==> config.mk <==
export PLATFORM = asap7
export DESIGN_NAME = fetch_unit
export DESIGN_NICKNAME = d
export VERILOG_FILES = /design/src/rtl/fetch_unit.sv
export SDC_FILE = /design/constraint.sdc
export NUM_CORES = 1
export LEC_CHECK = 0
export ABC_CLOCK_PERIOD_IN_PS = 350
export BUFFER_PORTS_ARGS = -buffer_cell BUFx2_ASAP7_75t_R
export CELL_PAD_IN_SITES_DETAIL_PLACEMENT = 1
export CELL_PAD_IN_SITES_GLOBAL_PLACEMENT = 1
export CORE_MARGIN = 2.5
export CORE_UTILIZATION = 25
export CORNER = TC
export DETAILED_ROUTE_END_ITERATION = 16
export GPL_TIMING_DRIVEN = 1
export PLACE_DENSITY_LB_ADDON = 0.1
export SYNTH_ARGS = -nofsm -noshare
export SYNTH_HDL_FRONTEND = slang
export SYNTH_SLANG_ARGS = --single-unit
export TNS_END_PERCENT = 30
==> constraint.sdc <==
# times in ps, capacitances in fF
create_clock -name clk -period 350 [get_ports clk]
set_clock_uncertainty 20 [all_clocks]
set_input_delay 35 -clock clk [delete_from_list [all_inputs] [get_ports clk]]
set_output_delay 35 -clock clk [all_outputs]
set_load 0.5 [all_outputs]
==> src/rtl/fetch_unit.sv <==
// Instruction fetch stage: owns the PC, issues req/ack fetches to imem, hands words + PC to decode.
// Latency: request 1 cycle after IDLE; instr_valid the cycle after imem_ack. Best case 1 instr / 2 cycles.
// Backpressure: HOLD keeps instr/instr_pc stable and suppresses imem_req until instr_ready.
//
// Ports: clk/rst (sync, active-high); imem_req/imem_addr/imem_ack/imem_rdata go to instruction memory;
//        instr/instr_pc/pc_inc/instr_valid/instr_ready go to decode; redirect/redirect_pc/halt come from decode;
//        halted/err report status.
// Optional feature: define FETCH_ALIGN_CHK_EN to flag misaligned redirects (err + halt) instead of
// silently clearing the target LSB.
module fetch_unit #(
    parameter int              PC_W     = 16,
    parameter logic [PC_W-1:0] RESET_PC = '0
) (
    input  logic            clk,
    input  logic            rst,
    output logic            imem_req,
    output logic [PC_W-1:0] imem_addr,
    input  logic            imem_ack,
    input  logic [15:0]     imem_rdata,
    output logic [15:0]     instr,
    output logic [PC_W-1:0] instr_pc,
    output logic [PC_W-1:0] pc_inc,
    output logic            instr_valid,
    input  logic            instr_ready,
    input  logic            redirect,
    input  logic [PC_W-1:0] redirect_pc,
    input  logic            halt,
    output logic            halted,
    output logic            err
);

    typedef enum logic [2:0] {
        S_IDLE,
        S_REQ,
        S_DRAIN,
        S_HOLD,
        S_HALTED
    } state_t;

    localparam logic [15:0] NOP_INSTR = 16'h0800;

    state_t          state_q, state_d;
    logic [PC_W-1:0] pc_q, pc_d;
    // Address of the abandoned request; must stay on the bus until its ack arrives.
    logic [PC_W-1:0] drain_addr_q, drain_addr_d;
    logic [15:0]     instr_q, instr_d;
    logic [PC_W-1:0] instr_pc_q, instr_pc_d;
    logic            instr_valid_q, instr_valid_d;
    logic            halted_q, halted_d;
    logic            err_q, err_d;

    logic            accept;
    logic [PC_W-1:0] redirect_tgt;
    logic            misalign;

    assign accept = instr_valid_q & instr_ready;

`ifdef FETCH_ALIGN_CHK_EN
    assign redirect_tgt = redirect_pc;
    assign misalign     = redirect & redirect_pc[0];
`else
    // Odd targets are rounded down to the halfword boundary.
    assign redirect_tgt = redirect_pc & ~PC_W'(1);
    assign misalign     = 1'b0;
`endif

    always_comb begin
        state_d       = state_q;
        pc_d          = pc_q;
        drain_addr_d  = drain_addr_q;
        instr_d       = instr_q;
        instr_pc_d    = instr_pc_q;
        instr_valid_d = instr_valid_q;
        halted_d      = halted_q;
        err_d         = err_q;

        case (state_q)
            S_IDLE: begin
                // A late ack from before reset lands here and is dropped.
                state_d = S_REQ;
            end
            S_REQ: begin
                if (misalign) begin
                    err_d         = 1'b1;
                    halted_d      = 1'b1;
                    instr_valid_d = 1'b0;
                    state_d       = S_HALTED;
                end else if (redirect) begin
                    pc_d = redirect_tgt;
                    if (imem_ack) begin
                        // Returned word is stale; refetch at the target right away.
                        state_d = S_REQ;
                    end else begin
                        drain_addr_d = pc_q;
                        state_d      = S_DRAIN;
                    end
                end else if (imem_ack) begin
                    instr_d       = imem_rdata;
                    instr_pc_d    = pc_q;
                    instr_valid_d = 1'b1;
                    state_d       = S_HOLD;
                end
            end
            S_DRAIN: begin
                if (misalign) begin
                    err_d         = 1'b1;
                    halted_d      = 1'b1;
                    instr_valid_d = 1'b0;
                    state_d       = S_HALTED;
                end else begin
                    if (redirect) begin
                        pc_d = redirect_tgt;
                    end
                    if (imem_ack) begin
                        state_d = S_REQ;
                    end
                end
            end
            S_HOLD: begin
                if (accept && halt) begin
                    halted_d      = 1'b1;
                    instr_valid_d = 1'b0;
                    state_d       = S_HALTED;
                end else if (misalign) begin
                    err_d         = 1'b1;
                    halted_d      = 1'b1;
                    instr_valid_d = 1'b0;
                    state_d       = S_HALTED;
                end else if (redirect) begin
                    pc_d          = redirect_tgt;
                    instr_valid_d = 1'b0;
                    state_d       = S_REQ;
                end else if (accept) begin
                    pc_d          = instr_pc_q + PC_W'(2);
                    instr_valid_d = 1'b0;
                    state_d       = S_REQ;
                end
            end
            S_HALTED: begin
                state_d = S_HALTED;
            end
            default: begin
                state_d = S_IDLE;
            end
        endcase
    end

    always_ff @(posedge clk) begin
        if (rst) begin
            state_q       <= S_IDLE;
            pc_q          <= RESET_PC;
            drain_addr_q  <= RESET_PC;
            instr_q       <= NOP_INSTR;
            instr_pc_q    <= RESET_PC;
            instr_valid_q <= 1'b0;
            halted_q      <= 1'b0;
            err_q         <= 1'b0;
        end else begin
            state_q       <= state_d;
            pc_q          <= pc_d;
            drain_addr_q  <= drain_addr_d;
            instr_q       <= instr_d;
            instr_pc_q    <= instr_pc_d;
            instr_valid_q <= instr_valid_d;
            halted_q      <= halted_d;
            err_q         <= err_d;
        end
    end

    assign imem_req    = (state_q == S_REQ) || (state_q == S_DRAIN);
    assign imem_addr   = (state_q == S_DRAIN) ? drain_addr_q : pc_q;
    assign instr       = instr_q;
    assign instr_pc    = instr_pc_q;
    assign pc_inc      = instr_pc_q + PC_W'(2);
    assign instr_valid = instr_valid_q;
    assign halted      = halted_q;
    assign err         = err_q;

endmodule

==> results.txt, run 1 <==
outcome - finished clean
CTS tree - done
CTS Buffer Depth - 2
CP Class - reg -> out
critical path arrival - 291 ps
# IOs - 106
post-synthesis async set-or-reset flop share - 0
Mapped Nets - 457
fin crit period - 346 ps
Power Density - 8950 nW/um^2
drt drc - 0
reg2reg end - pc_q[14]
Main synth FF type - DFFHQNx1
Setup crit end - pc_inc[14]
WL final - 1.56 mm
Static Leakage - 65.9 nW
Post-DRT Antenna Nets - 0
reg2reg setup slack - 26 ps
Ys Warns - 1
Area contributors post-synth - DFFHQNx1 39%, OA211x2 13%, NAND2x1 10%
CP startpoint - instr_pc[4]
Inserted Clock Buffers - 9
crit start category - register
number of synthesized register bits - 69
relative slew slack - 0.634
reg-to-reg startpoint - state_q[1]
Pins Over Slew Limit - 0
CTS Sinks - 69
crit path buf inv count - 1
Slew @ Worst Pin - 117 ps
share of layout cells above drive strength 1 - 0.557
Highest Clock Rate - 2890 MHz
leading area contributor after synthesis - DFFHQNx1
commonest cells in the synthesized netlist - 69 x DFFHQNx1, 60 x NAND2x1, 59 x INVx1, 59 x OA211x2
final worst path period share - 0.988
die area - 377 sq um
core area - 202 sq um
maximum number of pins on one net before global-route repair - 44
Worst-Skew Late Latency - 64 ps
starting density of the core - 0.258
Tot GR Track Use - 0.0494
slowest cell on the critical path - OR4x2
RD Place Congestion - 0.510
first-pass GRT wire length - 2.33 mm
RSZ-0062 raised after global routing - yes
element type at the critical path end - primary output
Hold WC Path Type - in -> reg
Die Ht - 19.4 um
CP Depth - 5
CTS H-Tree Depth - 3
reg2reg path depth - 6
syn avg cell area - 0.124 sq um
final hold violation count - 0
critical path cell sequence - OR4x2, OR2x6, OR2x2, XNOR2x2, BUFx3
Avg WL per Cell - 2.32 um
register area share after synthesis - 0.387
cells after synthesis - 419
Setup Total Neg Slack - 0 ps
Top delay family on crit path - simple AND/OR/NAND/NOR gates
ant diodes - 0
vias per std cell - 6.17
standard-cell rows - 52
Die X - 19.4 um
CP max FO - 7
area of the mapped netlist - 52.0 sq um
placed cell count - 607
max_cap viols - 0
vias in the first global route - 4094
Synth cell types - 28
area grow syn2layout - 29.6%
CP max stage delay - 60 ps
IO buf count - 103
Worst Hold Depth - 5
Worst EP required - 295 ps
Reg clk slew, reported paths - 23 ps
Congestion Overflow GR - 0
Layout Utilization - 0.334
clock root buffer - BUFx4
via count - 4140
maximum vdd drop - 2160 uV
hold slack final - 5.17 ps
most numerous cell in the Yosys netlist - DFFHQNx1
non-filler instance count after layout - 671
Initial DRC Count - 35
post-layout net count - 600
Setup violations, final - 0
TritonRoute pass-1 iters - 4
hpwl dp - 1.15 mm
Yosys top cell area share - 0.387
-- per-stage QoR --
stage          cell area [sq um]  power [W]  setup WS [ps]
2_1_floorplan               52.0   0.000367           60.6
5_1_grt                     67.4   0.000627          -7.39
3_5_place_dp                61.5   0.000411           32.0
4_1_cts                     66.0   0.000608          -1.39
3_3_place_gp                61.5   0.000411           32.1
6_report                    67.4   0.000603           4.07
-- final cells by class --
type | count | area (sq um)
repair buffers | 163 | 12.5
multi-input cells | 259 | 27.0
well taps | 104 | 3.03
clock buffers | 13 | 1.79
inverters | 59 | 2.58
fillers | 1206 | 134
clock inverters | 3 | 0.262
tie cells | 1 | 0.0437
flip-flops and latches | 69 | 20.2
-- worst min-delay path by stage --
stage / startpoint / to / slack [ps]
final: redirect_pc[13] / pc_q[13] / 5
after global routing: redirect_pc[13] / pc_q[13] / 1
after CTS: imem_rdata[10] / instr[10] / 0.3
after detailed placement: halted / halted / 35
after global placement: halted / halted / 34
after floorplan: redirect_pc[15] / pc_q[15] / 21
-- cell usage in the layout (no fill, tap or decap), types with 2 or more instances in the layout --
cell type  instances
OR3x1             14
INVx3              2
XNOR2x2            7
OR4x2              2
AND3x1             9
BUFx6f             5
BUFx3             19
AND2x2            19
AOI22x1            3
BUFx4f             2
AO21x1            11
OA21x2            23
INVx1             59
NAND2x1           60
AOI21x1            6
OR2x2             19
AO221x1            2
OR4x1              5
BUFx2            139
DFFHQNx1          64
OAI21x1            6
AOI211x1           5
XOR2x2             2
DFFHQNx2           5
BUFx4              9
OA211x2           59
-- worst min-delay path: stages --
cell,delay (ps)
BUFx2,15
BUFx2,17
BUFx2,18
AOI22x1,11
AOI21x1,9
-- flip-flops by register name, summed over array words and instances, names as in the netlist --
register and flops:
drain_addr_q 16, halted 1, instr 16, instr_pc 16
instr_valid 1, pc_q 16, state_q 3
-- what timing repair did --
item	CTS	global route
hold buffers	22	15
setup buffers	8	3
endpoints found under the hold margin	15	15
setup endpoints to repair	23	23
resized for setup	3	4
pin swaps	1	3
-- metal layers --
layer,global-route usage,routed length [um],up-vias
M4,0.0316,156,64
M2,0.100,620,2215
M7,0,0,-
M1,-,-,1686
M6,0,0,0
M5,0.0182,71,0
M3,0.0922,707,175
-- cells by family (layout without fill, tap and decap cells) --
family	after synthesis	count (layout)	synth area share
AO/OA/AOI/OAI	117	117	0.260
buffers and inverters	90	238	0.0953
XOR/XNOR	10	10	0.0311
AND/OR/NAND/NOR	132	132	0.225
flip-flops	69	69	0.387
other	1	1	0.000841
-- report_power, final --
group | internal, W | leakage, nW | switching, W
combinational | 0.0000771 | 47.6 | 0.0000635
clock | 0.000101 | 2.68 | 0.0000936
sequential | 0.000255 | 15.6 | 0.0000124
total | 0.000433 | 65.9 | 0.000170
(Power assumes the default switching activity.)
==> inputs of run 2 (changes only) <==
Settings changed: CORE_UTILIZATION 25 to 41.
==> run 2 against run 1 <==
First-iteration DRC count rose to 2.5 times the previous value. Design area fell by 4.0%. Clock power fell by 25%. Core utilization rose by 20 points. Count of clock-buffer cells in the layout did not move. Largest power group unchanged.
==> results.txt, run 2 (synthesis results as in run 1) <==
placed cell count - 580 (-4.4%)
WL final - 1.42 mm (-8.7%)
via count - 4135 (-0.12%)
CTS Buffer Depth - 2 (unchanged)
Die Ht - 16.3 um (-16%)
RD Place Congestion - 0.538 (+5.6%)
post-layout net count - 582 (-3.0%)
Power Density - 8510 nW/um^2 (-4.9%)
Worst EP required - 295 ps (about the same)
outcome - finished clean
standard-cell rows - 40 (-23%)
leading cell type in the layout, fill and taps excluded - BUFx2
hold slack final - 3.89 ps (-1.28 ps)
Congestion Overflow GR - 0 (unchanged)
CTS Sinks - 69 (unchanged)
M3 WL - 633 um (-10%)
maximum number of pins on one net before global-route repair - 44 (unchanged)
M2 WL - 529 um (-15%)
ant diodes - 0 (unchanged)
Reg clk slew, reported paths - 22 ps (about the same)
Static Leakage - 63.6 nW (-3.4%)
CTS H-Tree Depth - 3 (unchanged)
clock root buffer - BUFx4
TritonRoute pass-1 iters - 3 (-1)
element type at the critical path end - primary output
Avg WL per Cell - 2.26 um (-2.3%)
crit path buf inv count - 1 (unchanged)
starting density of the core - 0.431 (+0.173)
M4 wire length - 173 um (+11%)
critical path cell sequence - OR4x2, OR2x6, OR2x2, XNOR2x2, BUFx3
core area - 121 sq um (-40%)
vias per std cell - 6.59 (+6.9%)
crit start category - register
RSZ-0062 raised after global routing - yes
Inserted Clock Buffers - 9 (unchanged)
relative slew slack - 0.602 (-0.0323)
first-pass GRT wire length - 2.15 mm (-7.4%)
most frequent cells in the layout - 120 x BUFx2, 65 x DFFHQNx1, 60 x NAND2x1, 59 x INVx1, 59 x OA211x2
share of layout cells above drive strength 1 - 0.539 (-0.0180)
final hold violation count - 0 (unchanged)
Highest Clock Rate - 2910 MHz (+0.57%)
area grow syn2layout - 24.4%
max_cap viols - 0 (unchanged)
# IOs - 106 (unchanged)
vias in the first global route - 4110 (+0.39%)
CP max stage delay - 61 ps (about the same)
Slew @ Worst Pin - 128 ps (+10.3 ps)
Top delay family on crit path - simple AND/OR/NAND/NOR gates
Die X - 16.3 um (-16%)
IO buf count - 103 (unchanged)
CTS tree - done
Worst-Skew Late Latency - 63 ps (about the same)
slowest cell on the critical path - OR4x2
maximum vdd drop - 3880 uV (+80%)
max layer used - M5
non-filler instance count after layout - 627 (-6.6%)
Pins Over Slew Limit - 0 (unchanged)
critical path arrival - 289 ps (-2 ps)
Hold WC Path Type - in -> reg
# fillers - 922 (-24%)
final worst path period share - 0.983 (-0.00556)
fin crit period - 344 ps (-1.95 ps)
CP Class - reg -> out
die area - 264 sq um (-30%)
CP max FO - 7 (unchanged)
Setup violations, final - 0 (unchanged)
Post-DRT Antenna Nets - 0 (unchanged)
drt drc - 0 (unchanged)
Tot GR Track Use - 0.0643 (+0.0150)
Initial DRC Count - 89 (+150%)
hpwl dp - 1.03 mm (-10%)
-- run 2: changes by cell type in the layout (fill, tap and decap cells not counted) --
cell	previous run	this run
BUFx10	1	0
INVx3	2	1
BUFx3	19	22
DFFHQNx1	64	65
DFFHQNx2	5	4
INVx6	1	0
BUFx4f	2	3
BUFx2	139	120
BUFx6f	5	4
BUFx24	1	0
-- run 2: worst paths after layout --
kind	start	end	slack [ps]	cells past startpoint
min	rst	state_q[2]	4	3
min reg2reg	instr_pc[0]	pc_q[0]	44	2
max	instr_pc[1]	pc_inc[14]	6	5
max reg2reg	state_q[1]	pc_q[10]	41	6
-- run 2: timing repair --
item / in CTS / in global routing
setup buffers: 6 / 9
pin swaps: 0 / 5
setup endpoints to repair: 23 / 8
endpoints found under the hold margin: 13 / 1
resized for setup: 2 / 5
hold buffers: 17 / 1
-- run 2: tightest hold or removal path: stages --
cell	delay [ps]
BUFx2	13
BUFx2	36
NOR2x1	19
-- run 2: metrics by stage --
stage               TNS [ps]  total power [W]  setup WS (ps)   util  instance area [sq um]
floorplan                  0         0.000367           60.6      -                   52.0
global placement           0         0.000406           39.5  0.501                   60.5
detailed placement         0         0.000407           37.7  0.501                   60.5
CTS                   -0.293         0.000553         -0.293  0.528                   63.8
global route           -13.2         0.000570          -4.84  0.536                   64.7
finish                     0         0.000550           6.01  0.536                   64.7
-- run 2: cell type report --
type / count / area, sq um / area share
clock buffers: 13 / 1.34 / 0.0207
clock inverters: 1 / 0.0729 / 0.00113
inverters: 59 / 2.58 / 0.0399
multi-input cells: 259 / 27.0 / 0.417
flip-flops and latches: 69 / 20.2 / 0.312
well taps: 80 / 2.33 / 0.0361
tie cells: 1 / 0.0437 / 0.000676
repair buffers: 145 / 11.2 / 0.173
-- run 2: power by group --
group          total [W]  internal (W)  switching [W]
Clock           0.000147     0.0000657      0.0000811
Sequential      0.000268      0.000255      0.0000127
Combinational   0.000136     0.0000739      0.0000617
-- run 2: layer usage --
metal	vias up	GRT usage
M1	1647	-
M2	2219	0.129
M3	201	0.117
M4	68	0.0418
M5	0	0.0295
M6	0	0
M7	-	0
